This design was run with modified .lib files in place of the original ASAP7 PDK's. Gate delays, capacitances and power were changed (see the excerpt below), so these are not the results of the original ASAP7. The PDK's .lef, .gds and wire RC files are unchanged.

==> src/rtl/alu_srl_pkg.sv <==
// Shared constants for the logical-shift-right unit: datapath width and
// the position of the shift-amount field inside rs2.
package alu_srl_pkg;
   localparam int XLEN     = 32;
   localparam int SHAMT_W  = 5;
   localparam int SHAMT_HI = SHAMT_W - 1;
   localparam int SHAMT_LO = 0;

   typedef logic [SHAMT_W-1:0] shamt_t;
endpackage

==> src/rtl/alu_srl_stage.sv <==
// One level of the logarithmic barrel shifter: shifts right by DIST with
// zero fill when enable is set, otherwise passes data through.
module alu_srl_stage
   import alu_srl_pkg::*;
#(
   parameter int WIDTH = XLEN,
   parameter int DIST  = 1
) (
   input  logic [WIDTH-1:0] data,
   input  logic             enable,
   output logic [WIDTH-1:0] shifted
);

   assign shifted = enable ? (data >> DIST) : data;

endmodule

==> src/rtl/alu_srl.sv <==
// Single-cycle logical shift right: rd = rs1 >> rs2[4:0], built from five
// barrel levels feeding a registered result and valid flag.
module alu_srl
   import alu_srl_pkg::*;
#(
   parameter int XLEN = alu_srl_pkg::XLEN
) (
   input  logic            clk,
   input  logic            rst_n,
   input  logic            in_valid,
   input  logic [XLEN-1:0] rs1,
   input  logic [XLEN-1:0] rs2,
   output logic            out_valid,
   output logic [XLEN-1:0] rd
);

   shamt_t          shamt;
   logic            rs2_unused;
   logic [XLEN-1:0] level [0:SHAMT_W];
   logic [XLEN-1:0] rd_reg;
   logic [XLEN-1:0] rd_next;
   logic            out_valid_reg;

   assign shamt      = rs2[SHAMT_HI:SHAMT_LO];
   // Upper rs2 bits carry no meaning for a 32-bit shift.
   assign rs2_unused = ^rs2[XLEN-1:SHAMT_W];
   assign level[0]   = rs1;

   generate
      for (genvar gi = 0; gi < SHAMT_W; gi++) begin : g_level
         alu_srl_stage #(
            .WIDTH (XLEN),
            .DIST  (1 << gi)
         ) u_stage (
            .data    (level[gi]),
            .enable  (shamt[gi]),
            .shifted (level[gi+1])
         );
      end
   endgenerate

   assign rd_next = level[SHAMT_W];

   // rd holds its last value across idle cycles; only out_valid drops.
   always_ff @(posedge clk or negedge rst_n) begin
      if (!rst_n) begin
         rd_reg        <= '0;
         out_valid_reg <= 1'b0;
      end else begin
         out_valid_reg <= in_valid;
         if (in_valid) begin
            rd_reg <= rd_next;
         end
      end
   end

   assign rd        = rd_reg;
   assign out_valid = out_valid_reg;

endmodule

==> config.mk <==
export PLATFORM = asap7
export DESIGN_NAME = alu_srl
export DESIGN_NICKNAME = d
export VERILOG_FILES = /design/src/rtl/alu_srl_pkg.sv /design/src/rtl/alu_srl_stage.sv /design/src/rtl/alu_srl.sv
export SDC_FILE = /design/constraint.sdc
export NUM_CORES = 1
export LEC_CHECK = 0
export BC_NLDM_LIB_FILES = /design/modified/asap7sc7p5t_AO_RVT_FF_nldm_211120.lib /design/modified/asap7sc7p5t_INVBUF_RVT_FF_nldm_220122.lib /design/modified/asap7sc7p5t_OA_RVT_FF_nldm_211120.lib /design/modified/asap7sc7p5t_SIMPLE_RVT_FF_nldm_211120.lib /design/modified/asap7sc7p5t_SEQ_RVT_FF_nldm_220123.lib
export BUFFER_PORTS_ARGS = -buffer_cell BUFx2_ASAP7_75t_R
export CORE_UTILIZATION = 31
export CORNER = BC
export CTS_CLUSTER_SIZE = 25
export DETAILED_ROUTE_END_ITERATION = 7
export RECOVER_POWER = 50
export SLEW_MARGIN = 20
export SYNTH_ARGS = -nofsm -noshare
export SYNTH_HDL_FRONTEND = slang
export SYNTH_SLANG_ARGS = --single-unit
==> constraint.sdc <==
# times in ps, capacitances in fF
create_clock -name clk -period 419 [get_ports clk]
set_input_delay 20.95 -clock clk [delete_from_list [all_inputs] [get_ports clk]]
set_output_delay 20.95 -clock clk [all_outputs]
set_load 1 [all_outputs]
==> asap7_excerpts/config.mk <==
# Excerpt of asap7/config.mk
# The design's config.mk overrides what is set with ?=.
export DONT_USE_CELLS          = *x1p*_ASAP7* *xp*_ASAP7*
export DONT_USE_CELLS          += SDF* ICG*
export MIN_ROUTING_LAYER       ?= M2
export MIN_CLK_ROUTING_LAYER   ?= M4
export MAX_ROUTING_LAYER       ?= M7
==> asap7_excerpts/tech.lef <==
# Excerpt of asap7/lef/asap7_tech_1x_201209.lef
LAYER M2
  TYPE ROUTING ;
  DIRECTION HORIZONTAL ;
  WIDTH 0.018 ;
  PITCH 0.045 0.036 ;
END M2
LAYER M3
  TYPE ROUTING ;
  DIRECTION VERTICAL ;
  PITCH 0.036 ;
  WIDTH 0.018 ;
END M3
LAYER M4
  TYPE ROUTING ;
  DIRECTION HORIZONTAL ;
  PITCH 0.048 ;
  WIDTH 0.024 ;
END M4
LAYER M5
  TYPE ROUTING ;
  DIRECTION VERTICAL ;
  PITCH 0.048 ;
  WIDTH 0.024 ;
END M5
LAYER M6
  TYPE ROUTING ;
  DIRECTION HORIZONTAL ;
  PITCH 0.064 ;
  WIDTH 0.032 ;
END M6
LAYER M7
  TYPE ROUTING ;
  DIRECTION VERTICAL ;
  PITCH 0.064 ;
  WIDTH 0.032 ;
  TYPE ROUTING ;
  DIRECTION VERTICAL ;
END M7
# Excerpt of asap7/lef/asap7sc7p5t_28_R_1x_220121a.lef
SITE asap7sc7p5t
  CLASS CORE ;
  SIZE 0.054 BY 0.270 ;
END asap7sc7p5t
==> asap7_excerpts/setRC.tcl <==
# Excerpt of asap7/setRC.tcl
# Resistance in kohm and capacitance in fF, per um of wire. Final timing uses extracted values instead.
set_layer_rc -layer M2 -resistance 4.62311E-02 -capacitance 1.84542E-01
set_layer_rc -layer M3 -resistance 3.63251E-02 -capacitance 1.53955E-01
set_layer_rc -layer M4 -resistance 2.03083E-02 -capacitance 1.89434E-01
set_layer_rc -layer M5 -resistance 1.93005E-02 -capacitance 1.71593E-01
set_layer_rc -layer M6 -resistance 1.18619E-02 -capacitance 1.76146E-01
set_layer_rc -layer M7 -resistance 1.25311E-02 -capacitance 1.47030E-01
set_wire_rc -signal -resistance 3.23151E-02 -capacitance 1.73323E-01
set_wire_rc -clock -resistance 5.13971E-02 -capacitance 1.44549E-01
==> asap7_excerpts/modified/cells.lib <==
/* modified .lib (not the original values) */
/* Excerpt of the modified library that the flow read. Cells: for some kinds of gate, the type with
   the most instances after synthesis of run 1. Some cells of the worst setup path after synthesis
   of run 1 are included. Delay tables are given for some arcs of that path, cut to the rows and
   columns near its slews and loads. Where several tables fit an arc's edges, the slowest sets its
   delay; tables that set no delay on this path are left out. The other tables are samples, cut to
   their first index points. All files have the units and conditions of the first. Other cells,
   attributes and tables are omitted. */
/* /design/modified/asap7sc7p5t_AO_RVT_FF_nldm_211120.lib (modified) */
library (asap7sc7p5t_AO_RVT_FF_nldm_211120) {
  delay_model : table_lookup;
  capacitive_load_unit (1,ff);
  leakage_power_unit : "1pW";
  time_unit : "1ps";
  voltage_unit : "1V";
  input_threshold_pct_fall : 50;
  input_threshold_pct_rise : 50;
  nom_voltage : 0.77;
  output_threshold_pct_fall : 50;
  output_threshold_pct_rise : 50;
  slew_lower_threshold_pct_fall : 10;
  slew_lower_threshold_pct_rise : 10;
  slew_upper_threshold_pct_fall : 90;
  slew_upper_threshold_pct_rise : 90;
  lu_table_template (delay_template_7x7_x1) {
    variable_1 : input_net_transition;
    variable_2 : total_output_net_capacitance;
  }
  cell (AO21x1_ASAP7_75t_R) {
    area : 0.08748;
    leakage_power () {
      value : 59.871;
    }
    pin (Y) {
      direction : output;
      function : "(A1 * A2) + (B)";
      max_capacitance : 46.08;
      timing () {
        related_pin : "A1";
        timing_sense : positive_unate;
        timing_type : combinational;
        cell_rise (delay_template_7x7_x1) {
          index_1 ("5, 10");
          index_2 ("0.72, 1.44, 2.88");
          values ( \
            "10.9519, 12.9723, 16.5911", \
            "11.7317, 13.7554, 17.3694" \
          );
        }
      }
    }
    pin (A1) {
      direction : input;
      capacitance : 0.663409;
    }
    pin (A2) {
      direction : input;
      capacitance : 0.678565;
    }
    pin (B) {
      direction : input;
      capacitance : 0.678875;
    }
  }
}
/* /design/modified/asap7sc7p5t_INVBUF_RVT_FF_nldm_220122.lib (modified) */
library (asap7sc7p5t_INVBUF_RVT_FF_nldm_211120) {
  lu_table_template (delay_template_7x7_x1) {
    variable_1 : input_net_transition;
    variable_2 : total_output_net_capacitance;
  }
  cell (BUFx2_ASAP7_75t_R) {
    area : 0.0729;
    leakage_power () {
      value : 63.4944;
    }
    pin (Y) {
      direction : output;
      function : "A";
      max_capacitance : 92.16;
    }
    pin (A) {
      direction : input;
      capacitance : 0.507797;
    }
  }
  cell (BUFx6f_ASAP7_75t_R) {
    area : 0.1458;
    pin (Y) {
      direction : output;
      function : "A";
      max_capacitance : 184.32;
      timing () {
        related_pin : "A";
        timing_sense : positive_unate;
        timing_type : combinational;
        cell_rise (delay_template_7x7_x1) {
          index_1 ("5, 10, 20");
          index_2 ("2.88, 5.76, 11.52");
          values ( \
            "12.4094, 14.2949, 17.5555", \
            "14.1583, 16.0343, 19.2666", \
            "16.9723, 18.8701, 22.1164" \
          );
        }
      }
    }
    pin (A) {
      direction : input;
      capacitance : 1.17318;
    }
  }
  cell (INVx1_ASAP7_75t_R) {
    area : 0.04374;
    leakage_power () {
      value : 27.3976;
    }
    pin (Y) {
      direction : output;
      function : "!A";
      max_capacitance : 46.08;
    }
    pin (A) {
      direction : input;
      capacitance : 0.683716;
    }
  }
  cell (INVx2_ASAP7_75t_R) {
    area : 0.05832;
    pin (Y) {
      direction : output;
      function : "!A";
      max_capacitance : 92.16;
      timing () {
        related_pin : "A";
        timing_sense : negative_unate;
        timing_type : combinational;
        cell_fall (delay_template_7x7_x1) {
          index_1 ("5, 10, 20");
          index_2 ("1.44, 2.88, 5.76");
          values ( \
            "5.23488, 7.25917, 11.2192", \
            "6.53901, 9.0093, 13.0532", \
            "8.22257, 11.5194, 16.5567" \
          );
        }
      }
    }
    pin (A) {
      direction : input;
      capacitance : 1.32045;
    }
  }
}
/* /design/modified/asap7sc7p5t_OA_RVT_FF_nldm_211120.lib (modified) */
library (asap7sc7p5t_OA_RVT_FF_nldm_211120) {
  lu_table_template (delay_template_7x7_x1) {
    variable_1 : input_net_transition;
    variable_2 : total_output_net_capacitance;
  }
  power_lut_template (power_template_7x7_x1) {
    variable_1 : input_transition_time;
    variable_2 : total_output_net_capacitance;
  }
  cell (OA211x2_ASAP7_75t_R) {
    area : 0.11664;
    leakage_power () {
      value : 118.66;
    }
    pin (Y) {
      direction : output;
      function : "(A1 * B * C) + (A2 * B * C)";
      max_capacitance : 92.16;
      timing () {
        related_pin : "C";
        timing_sense : positive_unate;
        timing_type : combinational;
        when : "(A1 * A2 * B)";
        cell_fall (delay_template_7x7_x1) {
          index_1 ("5, 10, 20, 40");
          index_2 ("1.44, 2.88");
          values ( \
            "24.7008, 27.3438", \
            "26.0902, 28.7454", \
            "29.0757, 31.7352", \
            "35.5319, 38.1932" \
          );
        }
      }
      internal_power () {
        related_pin : "C";
        when : "(!A1 * A2 * B)";
        rise_power (power_template_7x7_x1) {
          index_1 ("5, 10");
          index_2 ("1.44, 2.88");
          values ( \
            "0.200753, 0.206001", \
            "0.198891, 0.203962" \
          );
        }
      }
    }
    pin (A1) {
      direction : input;
      capacitance : 0.579048;
    }
    pin (A2) {
      direction : input;
      capacitance : 0.610348;
    }
    pin (B) {
      direction : input;
      capacitance : 0.467608;
    }
    pin (C) {
      direction : input;
      capacitance : 0.478569;
    }
  }
  cell (OA21x2_ASAP7_75t_R) {
    area : 0.10206;
    pin (Y) {
      direction : output;
      function : "(A1 * B) + (A2 * B)";
      max_capacitance : 92.16;
      timing () {
        related_pin : "B";
        timing_sense : positive_unate;
        timing_type : combinational;
        when : "(A1 * A2)";
        cell_fall (delay_template_7x7_x1) {
          index_1 ("5, 10");
          index_2 ("1.44, 2.88");
          values ( \
            "11.3456, 13.242", \
            "12.863, 14.7359" \
          );
        }
      }
    }
    pin (A1) {
      direction : input;
      capacitance : 0.661642;
    }
    pin (A2) {
      direction : input;
      capacitance : 0.693884;
    }
    pin (B) {
      direction : input;
      capacitance : 0.680863;
    }
  }
}
/* /design/modified/asap7sc7p5t_SIMPLE_RVT_FF_nldm_211120.lib (modified) */
library (asap7sc7p5t_SIMPLE_RVT_FF_nldm_250407) {
  lu_table_template (delay_template_7x7) {
    variable_1 : input_net_transition;
    variable_2 : total_output_net_capacitance;
  }
  power_lut_template (power_template_7x7) {
    variable_1 : input_transition_time;
    variable_2 : total_output_net_capacitance;
  }
  cell (AND2x2_ASAP7_75t_R) {
    area : 0.08748;
    cell_leakage_power : 59.4032;
    leakage_power () {
      value : 59.4032;
    }
    pin (Y) {
      direction : output;
      function : "(A * B)";
      max_capacitance : 92.16;
      timing () {
        related_pin : "A";
        timing_sense : positive_unate;
        timing_type : combinational;
        cell_rise (delay_template_7x7) {
          index_1 ("5, 10");
          index_2 ("1.44, 2.88");
          values ( \
            "20.0839, 23.5229", \
            "21.4245, 24.8602" \
          );
        }
      }
    }
    pin (A) {
      direction : input;
      capacitance : 0.542906;
    }
    pin (B) {
      direction : input;
      capacitance : 0.553931;
    }
  }
  cell (NAND2x1_ASAP7_75t_R) {
    area : 0.08748;
    cell_leakage_power : 65.7205;
    leakage_power () {
      value : 65.7205;
    }
    pin (Y) {
      direction : output;
      function : "(!A) + (!B)";
      max_capacitance : 46.08;
      timing () {
        related_pin : "A";
        timing_sense : negative_unate;
        timing_type : combinational;
        cell_rise (delay_template_7x7) {
          index_1 ("5, 10, 20");
          index_2 ("0.72, 1.44, 2.88");
          values ( \
            "9.77122, 12.2941, 17.1981", \
            "11.8364, 14.3743, 19.3118", \
            "15.4908, 18.5105, 23.6426" \
          );
        }
      }
      internal_power () {
        related_pin : "B";
        rise_power (power_template_7x7) {
          index_1 ("5, 10, 20");
          index_2 ("0.72, 1.44");
          values ( \
            "0.155395, 0.169897", \
            "0.14173, 0.154312", \
            "0.136898, 0.144425" \
          );
        }
      }
    }
    pin (A) {
      direction : input;
      capacitance : 1.15451;
    }
    pin (B) {
      direction : input;
      capacitance : 1.15619;
    }
  }
  cell (NOR2x1_ASAP7_75t_R) {
    area : 0.08748;
    cell_leakage_power : 51.8364;
    leakage_power () {
      value : 51.8364;
    }
    pin (Y) {
      direction : output;
      function : "(!A * !B)";
      max_capacitance : 46.08;
      timing () {
        related_pin : "A";
        timing_sense : negative_unate;
        timing_type : combinational;
        cell_rise (delay_template_7x7) {
          index_1 ("5, 10");
          index_2 ("0.72, 1.44");
          values ( \
            "7.13901, 9.12662", \
            "8.42133, 10.4724" \
          );
        }
      }
    }
    pin (A) {
      direction : input;
      capacitance : 1.27464;
    }
    pin (B) {
      direction : input;
      capacitance : 1.2919;
    }
  }
  cell (OR3x1_ASAP7_75t_R) {
    area : 0.08748;
    cell_leakage_power : 58.2454;
    leakage_power () {
      value : 58.2454;
    }
    pin (Y) {
      direction : output;
      function : "(A) + (B) + (C)";
      max_capacitance : 46.08;
    }
    pin (A) {
      direction : input;
      capacitance : 0.627547;
    }
    pin (B) {
      direction : input;
      capacitance : 0.58866;
    }
    pin (C) {
      direction : input;
      capacitance : 0.620417;
    }
  }
  cell (OR4x1_ASAP7_75t_R) {
    area : 0.10206;
    pin (Y) {
      direction : output;
      function : "(A) + (B) + (C) + (D)";
      max_capacitance : 46.08;
      timing () {
        related_pin : "C";
        timing_sense : positive_unate;
        timing_type : combinational;
        cell_fall (delay_template_7x7) {
          index_1 ("5, 10");
          index_2 ("0.72, 1.44");
          values ( \
            "17.7578, 19.8043", \
            "18.3921, 20.4292" \
          );
        }
      }
    }
    pin (A) {
      direction : input;
      capacitance : 0.630653;
    }
    pin (B) {
      direction : input;
      capacitance : 0.589099;
    }
    pin (C) {
      direction : input;
      capacitance : 0.587841;
    }
    pin (D) {
      direction : input;
      capacitance : 0.605225;
    }
  }
  cell (TIEHIx1_ASAP7_75t_R) {
    area : 0.04374;
    cell_leakage_power : 0.959979;
    leakage_power () {
      value : 0.959979;
    }
    pin (H) {
      direction : output;
      function : "1";
    }
  }
}
/* /design/modified/asap7sc7p5t_SEQ_RVT_FF_nldm_220123.lib (modified) */
library (asap7sc7p5t_SEQ_RVT_FF_nldm_220123) {
  lu_table_template (delay_template_7x7) {
    variable_1 : input_net_transition;
    variable_2 : total_output_net_capacitance;
  }
  power_lut_template (passive_power_template_7x1) {
    variable_1 : input_transition_time;
  }
  cell (DFFASRHQNx1_ASAP7_75t_R) {
    area : 0.37908;
    leakage_power () {
      value : 129.656;
    }
    pin (QN) {
      direction : output;
      function : "IQN";
      max_capacitance : 46.08;
      timing () {
        related_pin : "CLK";
        timing_sense : non_unate;
        timing_type : rising_edge;
        cell_rise (delay_template_7x7) {
          index_1 ("5, 10");
          index_2 ("0.72, 1.44");
          values ( \
            "36.5745, 40.071", \
            "38.0744, 41.581" \
          );
        }
      }
    }
    pin (CLK) {
      direction : input;
      capacitance : 0.588688;
      internal_power () {
        when : "(!D * !RESETN * !SETN * !QN)";
        rise_power (passive_power_template_7x1) {
          index_1 ("5, 10, 20");
          values ( \
            "0.270945, 0.267025, 0.263227" \
          );
        }
      }
    }
    pin (D) {
      direction : input;
      capacitance : 0.729412;
    }
    pin (RESETN) {
      direction : input;
      capacitance : 0.939404;
    }
    pin (SETN) {
      direction : input;
      capacitance : 1.36242;
    }
    ff (IQN,IQNN) {
      clear : "!SETN";
      clocked_on : "CLK";
      next_state : "!D";
      preset : "!RESETN";
    }
  }
}
(results with the modified .lib)
# == Use of the excerpt's cells after synthesis of run 1 ==
# synth_cells_by_type
cell,n,area_um2
INVx1,63,2.756
OA211x2,47,5.482
NAND2x1,39,3.412
DFFASRHQNx1,33,12.510
OA21x2,27,2.756
OR3x1,25,2.187
AO21x1,23,2.012
AND2x2,20,1.750
BUFx2,19,1.385
NOR2x1,6,0.525
OR4x1,4,0.408
BUFx6f,3,0.437
INVx2,3,0.175
TIEHIx1,1,0.044
other types (20),101,13.253
all cells,414,49.091

# == Worst setup path after synthesis of run 1, arc by arc ==
# No wires, ideal clock.
# synth_launch
kind,input to register
input_arrival_ps,21.0
# synth_arcs
cell,arc,edges,in_slew_ps,output_load_fF,cell_delay_ps,t_out_ps
BUFx6f,A->Y,rise->rise,0.0,8.42,14.1,35.0
INVx2,A->Y,rise->fall,13.0,2.51,9.1,44.1
BUFx3,A->Y,fall->fall,10.8,11.10,25.3,69.4
OA211x2,C->Y,fall->fall,23.6,0.59,28.7,98.1
OR4x1,C->Y,fall->fall,8.3,0.67,18.0,116.2
OA21x2,B->Y,fall->fall,7.5,0.47,10.8,127.0
OA211x2,C->Y,fall->fall,5.4,1.48,24.9,151.8
OAI21x1,B->Y,fall->rise,10.3,0.73,5.3,157.2
# synth_path_end
arrival_ps,157.2
t_required_ps,403.8
path_slack_ps,246.7

(results with the modified .lib)
==> impl_metrics.json, run 1 <==
{
  "diodes": 0,
  "ctsResizeCount": 0,
  "finalCritPeriodShare_pct": 58.3,
  "die_x_um": 14.6,
  "cts-root-buf": "BUFx4",
  "rsz0062_at_grt": "no",
  "setup_tns_ps": 0,
  "crit_arrival_ps": 277,
  "drt_wl_total_mm": 1.26,
  "clock_sinks": 33,
  "drt-m2-wl_um": 520,
  "cts_buffer_depth": 2,
  "place_congestion": 0.596,
  "r2r_end": "rd[2]$_DFFE_PN0P_",
  "ios": 100,
  "tightest_slew_ps": 143,
  "initial_core_util_pct": 31.5,
  "cts_max_level": 2,
  "min_period_ps": 244,
  "synthTopCellsByCount": "63 x INVx1, 47 x OA211x2, 39 x NAND2x1",
  "worstPathMaxFanout": 35,
  "synthArstFlopShare_pct": 100,
  "ys.flop_type": "DFFASRHQNx1",
  "clk_transition_reported_paths_ps": 18,
  "r2r_cells": 3,
  "area_growth_pct": 15.3,
  "violations": "negative hold slack",
  "grt_start_max_net_pins": 42,
  "hold_viol": 1,
  "antenna_left": 0,
  "crit_start": "rs2[0]",
  "rrSetupSlack_ps": 316,
  "pwr_density_cell_nw_per_um2": 5840,
  "largest_reg_flops": 32,
  "drive_above_1_share_pct": 40.0,
  "peakVddDrop_mv": 1.31,
  "port_buffers": 72,
  "dp_hpwl_mm": 1.01,
  "cp-start-kind": "input port",
  "grt_pass1_wl_mm": 1.94,
  "grt_use_total_pct": 7.13,
  "numCtsBuffers": 5,
  "wl_m3_um": 573,
  "min_path_type": "input port to flip-flop",
  "fmax_ghz": 4.09,
  "yosysTopAreaCell": "DFFASRHQNx1",
  "dr_wl_m4_um": 126,
  "syn_area_um2": 49.1,
  "die_height_um": 14.6,
  "grt-ovfl-total": 0,
  "netlist_top_cells_area": "DFFASRHQNx1 25%, OA211x2 11%, NAND2x1 6.9%",
  "drv_cap": 0,
  "min_to": "rd[9]$_DFFE_PN0P_",
  "worstReg2RegStart": "rd[2]$_DFFE_PN0P_",
  "clock_latency_ps": 45,
  "finalSetupViolCount": 0,
  "dr.first_iter.drc_count": 132,
  "yosys_warnings": 1,
  "wire_per_inst_um": 2.13,
  "ys_seq_area_share_pct": 25.5,
  "critPathKind": "input port to flip-flop",
  "p_leak_uw": 0.0231,
  "nets": 564,
  "row_count": 46,
  "relSlewSlack_pct": 55.3,
  "n_fill_cell": 838,
  "yosysTopAreaCellShare_pct": 25.5,
  "synth_seq_cells": 33,
  "required_ps": 451,
  "vias": 4187,
  "synth_cell_types": 34,
  "hold_buffers": 0,
  "avgViaCountPerCell": 7.10,
  "holdCritStartpoint": "rs2[4]",
  "avgSynthCellArea_um2": 0.119,
  "hold_path_depth": 3,
  "finalMaxSlewViolations": 0,
  "synth_most_common_cell": "INVx1",
  "grt_pass1_vias": 3830,
  "cts_tree": "done",
  "synthCells": 414,
  "outcome": "finished with violations",
  "crit_path_end_kind": "flip-flop",
  "drc": 0,
  "core_area_um2": 156,
  "hold_ws_ps": -0.531,
  "dpl_cell_area_um2": 55.9,
  "firstDrtPassIters": 3,
  "fin_area_um2": 56.6,
  "finClkSkew_ps": 0,
  "die_area_um2": 213,
  "cts_setup_buffers": 0
}
-- per-layer routing --
metal,vias up,GRT usage (%),share of wire (%)
M1,1613,-,-
M2,2293,17.5,41
M3,250,13.2,46
M4,31,2.22,10
M5,0,1.93,2.9
M6,0,0,0
M7,-,0,0
-- critical path, cell delays in order --
cell	delay, ps
BUFx2	46
INVx2	62
AND2x2	55
AO22x1	20
AO221x1	24
OA222x2	25
OAI21x1	6
-- metrics by stage --
| stage | setup WS, ps | util [%] | total power (µW) | cells |
|---|---|---|---|---|
| floorplan | 247 | - | 217 | 446 |
| global placement | 137 | 35.9 | 252 | 582 |
| detailed placement | 133 | 35.9 | 254 | 582 |
| CTS | 181 | 36.4 | 332 | 590 |
| global route | 164 | 36.4 | 344 | 590 |
| finish | 175 | 36.4 | 330 | 590 |
-- cells in the final DEF (no fill, tap or decap), drive strengths merged, types with 5 or more instances in the layout --
cell	n
OR3	25
AO22	11
OR2	5
OA21	27
NOR2	7
AO221	9
INV	66
AND2	21
AO21	25
OAI21	12
OA211	47
OA222	5
NAND2	39
TIEHI	33
BUF	85
OAI22	14
DFFASRHQN	33
AOI21	13
-- layout make-up --
cell class	count	area, µm²	area share [%]
flip-flops and latches	33	12.5	22.1
repair buffers	77	5.69	10.0
multi-input cells	281	30.6	54.0
tie cells	33	1.44	2.55
clock buffers	8	0.773	1.37
inverters	66	2.93	5.18
well taps	92	2.68	4.74
-- power by group --
group	total (µW)	switching (µW)	internal [µW]
Clock	79.2	42.2	36.9
Sequential	92.7	9.20	83.5
Combinational	158	91.8	66.6
-- kinds of logic (layout without fill, tap and decap cells) --
group | count (synthesis) | after routing | synth area share, %
flops | 33 | 33 | 25.5
buf+inv | 99 | 151 | 12.1
other cells | 1 | 33 | 0.0891
compound gates | 177 | 177 | 43.4
simple gates | 104 | 104 | 18.9
-- how the worst max path moves through the flow --
stage	end	slack [ps]	cells after the start
after global placement	rd[9]$_DFFE_PN0P_	137	7
after global routing	rd[9]$_DFFE_PN0P_	164	7
after CTS	rd[9]$_DFFE_PN0P_	181	7
after floorplan	rd[0]$_DFFE_PN0P_	247	8
final	rd[11]$_DFFE_PN0P_	175	7
after detailed placement	rd[11]$_DFFE_PN0P_	133	7
Power figures use the tool's default switching activity.
==> run 2: changes to the inputs <==
--- a/config.mk
+++ b/config.mk
@@ -5,6 +5,7 @@
 export SDC_FILE = /design/constraint.sdc
 export NUM_CORES = 1
 export LEC_CHECK = 0
+export ABC_AREA = 1
 export BC_NLDM_LIB_FILES = /design/modified/asap7sc7p5t_AO_RVT_FF_nldm_211120.lib /design/modified/asap7sc7p5t_INVBUF_RVT_FF_nldm_220122.lib /design/modified/asap7sc7p5t_OA_RVT_FF_nldm_211120.lib /design/modified/asap7sc7p5t_SIMPLE_RVT_FF_nldm_211120.lib /design/modified/asap7sc7p5t_SEQ_RVT_FF_nldm_220123.lib
 export BUFFER_PORTS_ARGS = -buffer_cell BUFx2_ASAP7_75t_R
 export CORE_UTILIZATION = 31
==> constraint.sdc (replaced) <==
# times in ps, capacitances in fF
create_clock -name clk -period 218 [get_ports clk]
set_input_delay 10.9 -clock clk [delete_from_list [all_inputs] [get_ports clk]]
set_output_delay 10.9 -clock clk [all_outputs]
set_load 1 [all_outputs]
(results with the modified .lib)
==> impl_metrics.json, run 2 <==
{
  "antenna_left": 0,
  "finClkSkew_ps": 0,
  "ios": 100,
  "netlist_top_cells_area": "DFFASRHQNx1 22%, OAI21x1 20%, AOI21x1 16%",
  "holdCritStartpoint": "rs2[3]",
  "peakVddDrop_mv": 3.18,
  "core_area_um2": 184,
  "syn_area_um2": 58.2,
  "place_congestion": 0.561,
  "initial_core_util_pct": 31.5,
  "relSlewSlack_pct": 57.3,
  "pwr_density_cell_nw_per_um2": 9960,
  "drc": 0,
  "crit_start": "rs2[0]",
  "cts_setup_buffers": 0,
  "diodes": 0,
  "wire_per_inst_um": 1.89,
  "cts_max_level": 2,
  "hold_viol": 0,
  "final_cell_mix": "100 x OAI21x1, 80 x AOI21x1, 78 x NOR2x1, 77 x BUFx2, 71 x INVx1",
  "cts_tree": "done",
  "die_height_um": 15.7,
  "required_ps": 260,
  "rrSetupSlack_ps": 117,
  "cts-root-buf": "BUFx4",
  "n_fill_cell": 933,
  "yosysTopAreaCellShare_pct": 21.5,
  "crit_arrival_ps": 212,
  "crit_path_end_kind": "flip-flop",
  "finalMaxSlewViolations": 0,
  "synthCells": 497,
  "nets": 660,
  "finalCritPeriodShare_pct": 78.2,
  "drv_cap": 0,
  "cp-start-kind": "input port",
  "final_common_cell": "OAI21x1",
  "vias": 4546,
  "path_delay_family": "buffers and inverters",
  "die_area_um2": 246,
  "synth_compound_area_share_pct": 45.1,
  "synthArstFlopShare_pct": 100,
  "ys.flop_type": "DFFASRHQNx1",
  "finalSetupViolCount": 0,
  "avgSynthCellArea_um2": 0.117,
  "ys_seq_area_share_pct": 21.5,
  "drt_wl_total_mm": 1.31,
  "grt_start_max_net_pins": 47,
  "ctsResizeCount": 0,
  "clock_latency_ps": 45,
  "tightest_slew_ps": 137,
  "critPathMostFrequentCell": "AOI21x1",
  "die_x_um": 15.7,
  "fin_cells": 694,
  "cp_slowest_stage_delay_ps": 45,
  "outcome": "finished, final reports clean",
  "synth_seq_cells": 33,
  "regArea_um2": 12.5,
  "largest_reg_flops": 32,
  "critPathKind": "input port to flip-flop",
  "grt_pass1_vias": 4223,
  "p_leak_uw": 0.0284,
  "grt_pass1_wl_mm": 2.13,
  "setup_tns_ps": 0,
  "path_cells": "BUFx2 -> BUFx24 -> NAND2x1 -> INVx1 -> OAI21x1 -> AOI21x1 -> NOR2x1 -> AOI21x1 -> AO21x1",
  "row_count": 50,
  "min_path_type": "input port to flip-flop",
  "yosysTopAreaCell": "DFFASRHQNx1",
  "place_inst": 683,
  "yosys_warnings": 1,
  "worstPathMaxFanout": 46,
  "grt-ovfl-total": 0,
  "worstReg2RegStart": "rd[2]$_DFFE_PN0P_",
  "multi_input_area_um2": 38.2,
  "cts_buffer_depth": 2,
  "min_period_ps": 171,
  "synth_cell_types": 34,
  "rsz0062_at_grt": "no",
  "area_growth_pct": 15.0,
  "fmax_ghz": 5.87,
  "avgViaCountPerCell": 6.55,
  "synth_comb_area_leader": "compound AO/OA/AOI/OAI gates",
  "port_buffers": 72,
  "dp_hpwl_mm": 1.10,
  "synthTopCellsByCount": "100 x OAI21x1, 80 x AOI21x1, 78 x NOR2x1",
  "synth_xor_xnor_area_share_pct": 0,
  "synth_most_common_cell": "OAI21x1",
  "clk_transition_reported_paths_ps": 18,
  "slowest_stage": "NAND2x1",
  "firstDrtPassIters": 3,
  "grt_use_total_pct": 6.59,
  "critPathBufInv": 3,
  "dr.first_iter.drc_count": 100,
  "synth-simple-area-share_pct": 20.5,
  "yosys.area_share.adder_pct": 0,
  "drive_above_1_share_pct": 21.9,
  "clock_sinks": 33,
  "numCtsBuffers": 5
}
-- run 2: layout make-up --
type,instances,share of cell area [%]
Clock buffer,8,1.15
Multi-Input combinational cell,353,57.0
Inverter,75,5.03
Sequential cell,33,18.7
Tie cell,33,2.16
Timing Repair Buffer,92,11.6
Tap cell,100,4.36
-- run 2: kinds of logic (layout without fill, tap and decap cells) --
group	count (synthesis)	after routing
AO/OA/AOI/OAI	226	226
buffers and inverters	110	175
other	1	33
flip-flops	33	33
AND/OR/NAND/NOR	127	127
-- run 2: per-layer routing --
metal / vias to the layer above / GRT usage [%] / wire length [µm]
M6: 0 / 0 / 0
M1: 1806 / - / -
M3: 251 / 12.2 / 612
M5: 0 / 1.35 / 36
M4: 41 / 1.64 / 119
M2: 2448 / 16.9 / 543
M7: - / 0 / 0
-- run 2: final timing paths --
kind | endpoint | depth (start not counted)
worst max-delay path | rd[8]$_DFFE_PN0P_ | 9
min in group asynchronous | out_valid$_DFF_PN0_ | 2
worst min-delay path | rd[31]$_DFFE_PN0P_ | 3
worst max register to register | rd[2]$_DFFE_PN0P_ | 3
worst min register to register | rd[16]$_DFFE_PN0P_ | 1
max in group asynchronous | rd[29]$_DFFE_PN0P_ | 2
-- run 2: what timing repair did --
action | CTS | global route
endpoints found under the hold margin | 34 | 0
setup endpoints to repair | 0 | 0
hold buffers | 3 | 0
-- run 2: worst register-to-register path: stages (launching register included) --
cell,delay (ps)
DFFASRHQNx1,49
NOR2x1,13
AO31x2,20
OR2x2,9
-- run 2: through the flow --
step	setup slack (ps)	total power, µW	hold slack (ps)	utilization, %	instance area (µm²)
2_1_floorplan	72.1	448	-5.83	-	59.6
3_3_place_gp	31.4	515	33.2	35.8	66.0
3_5_place_dp	30.0	518	32.9	35.8	66.0
4_1_cts	70.4	668	1.76	36.3	67.0
5_1_grt	44.8	693	3.53	36.3	66.9
6_report	47.5	666	1.40	36.3	66.9
-- run 2: where the power goes --
part | internal (µW) | switching (µW)
combinational | 113 | 233
sequential | 152 | 15.7
clock | 71.0 | 81.6
==> run 3: changes to the inputs <==
==> constraint.sdc (replaced) <==
# times in ps, capacitances in fF
create_clock -name clk -period 170 [get_ports clk]
set_input_delay 8.5 -clock clk [delete_from_list [all_inputs] [get_ports clk]]
set_output_delay 8.5 -clock clk [all_outputs]
set_load 1 [all_outputs]
(results with the modified .lib)
==> impl_metrics.json, run 3 (synthesis results as in run 2) <==
{
  "outcome": "finished with violations",
  "violations": "negative hold slack",
  "initial_core_util_pct": 31.5,
  "finClkSkew_ps": 0,
  "crit_arrival_ps": 173,
  "ios": 100,
  "drc": 0,
  "power_uw": 863,
  "cts_tree": "done",
  "final_core_util_pct": 37.6,
  "min_period_ps": 141,
  "dr.first_iter.drc_count": 56,
  "drv_cap": 0,
  "p_leak_uw": 0.0299,
  "die_height_um": 15.7,
  "finalMaxSlewViolations": 0,
  "cp-start-kind": "input port",
  "clock_latency_ps": 46,
  "grt_use_total_pct": 6.65,
  "drive_above_1_share_pct": 24.9,
  "setup_tns_ps": 0,
  "port_buffers": 72,
  "hold_viol": 2,
  "ctsResizeCount": 0,
  "antenna_left": 0,
  "core_area_um2": 184,
  "pwr_density_cell_nw_per_um2": 12400,
  "avgViaCountPerCell": 6.40,
  "numCtsBuffers": 5,
  "grt_pass1_wl_mm": 2.15,
  "relSlewSlack_pct": 57.8,
  "wire_per_inst_um": 1.84,
  "cts_max_level": 2,
  "required_ps": 202,
  "finalCritPeriodShare_pct": 82.7,
  "crit_path_end_kind": "flip-flop",
  "grt_start_max_net_pins": 40,
  "hold_ws_ps": -2.63,
  "clk_transition_reported_paths_ps": 20,
  "clock_sinks": 33,
  "critPathKind": "input port to flip-flop",
  "place_inst": 707,
  "firstDrtPassIters": 3,
  "n_fill_cell": 956,
  "finalSetupViolCount": 0,
  "min_path_type": "input port to async pin",
  "dp_hpwl_mm": 1.14,
  "vias": 4594,
  "nets": 684,
  "rsz0062_at_grt": "no",
  "die_area_um2": 246,
  "area_growth_pct": 19.2,
  "fmax_ghz": 7.11,
  "fin_cells": 718,
  "die_x_um": 15.7,
  "diodes": 0,
  "cts-root-buf": "BUFx4",
  "peakVddDrop_mv": 3.96,
  "row_count": 50,
  "drt_wl_total_mm": 1.32,
  "grt_pass1_vias": 4305,
  "rrSetupSlack_ps": 70,
  "tightest_slew_ps": 135,
  "cts_buffer_depth": 2,
  "grt-ovfl-total": 0,
  "largest_reg_flops": 32,
  "worstPathMaxFanout": 9,
  "final_common_cell": "OAI21x1",
  "place_congestion": 0.555,
  "final_cell_mix": "100 x OAI21x1, 80 x AOI21x1, 78 x NOR2x1, 78 x BUFx2, 71 x INVx1"
}
-- run 3: routing by layer --
metal	wire length, µm	vias to the layer above	GRT usage, %
M1	-	1854	-
M2	574	2469	17.0
M3	603	229	12.1
M4	94	42	1.54
M5	47	0	1.83
M6	0	0	0
M7	0	-	0
-- run 3: worst paths after layout --
check	start	to	cells past startpoint
hold / removal	rst_n	out_valid$_DFF_PN0_	2
setup / recovery	rs2[0]	rd[20]$_DFFE_PN0P_	9
min in group clk	rs2[3]	rd[31]$_DFFE_PN0P_	4
hold reg to reg	rd[22]$_DFFE_PN0P_	rd[22]$_DFFE_PN0P_	1
max in group asynchronous	rst_n	rd[6]$_DFFE_PN0P_	2
setup reg to reg	rd[2]$_DFFE_PN0P_	rd[2]$_DFFE_PN0P_	3
-- run 3: power by group --
group / internal (µW) / switching, µW
logic: 157 / 303
clock network: 69.5 / 119
registers: 194 / 19.7
total: 421 / 442
-- run 3: final cells by class --
type	instances	area, µm²	share of cell area [%]
clock buffer	5	0.510	0.736
clock inverter	3	0.248	0.358
inverter	75	3.37	4.86
multi-input combinational	353	38.2	55.0
sequential	33	12.5	18.0
tap	100	2.92	4.21
tie	33	1.44	2.08
timing repair buffer	116	10.2	14.7
-- run 3: what timing repair did --
action                                 CTS  global route
hold buffers                             3             0
setup endpoints to repair                0             0
endpoints found under the hold margin   34             0
setup buffers                            0             0
-- run 3: metrics by stage --
stage               worst slack, ps  cell area, µm²
global route                   26.2            69.3
CTS                            36.8            69.5
floorplan                      26.5            59.6
detailed placement            -4.35            68.5
finish                         29.4            69.3
global placement              -3.58            68.5
-- run 3: worst max-delay path, cell delays in order --
cell and delay, ps:
BUFx2 20, INVx4 16, BUFx2 36, NOR2x1 15, OR3x1 19, AO21x1 18
OR2x2 14, AO21x1 17, OAI21x1 6
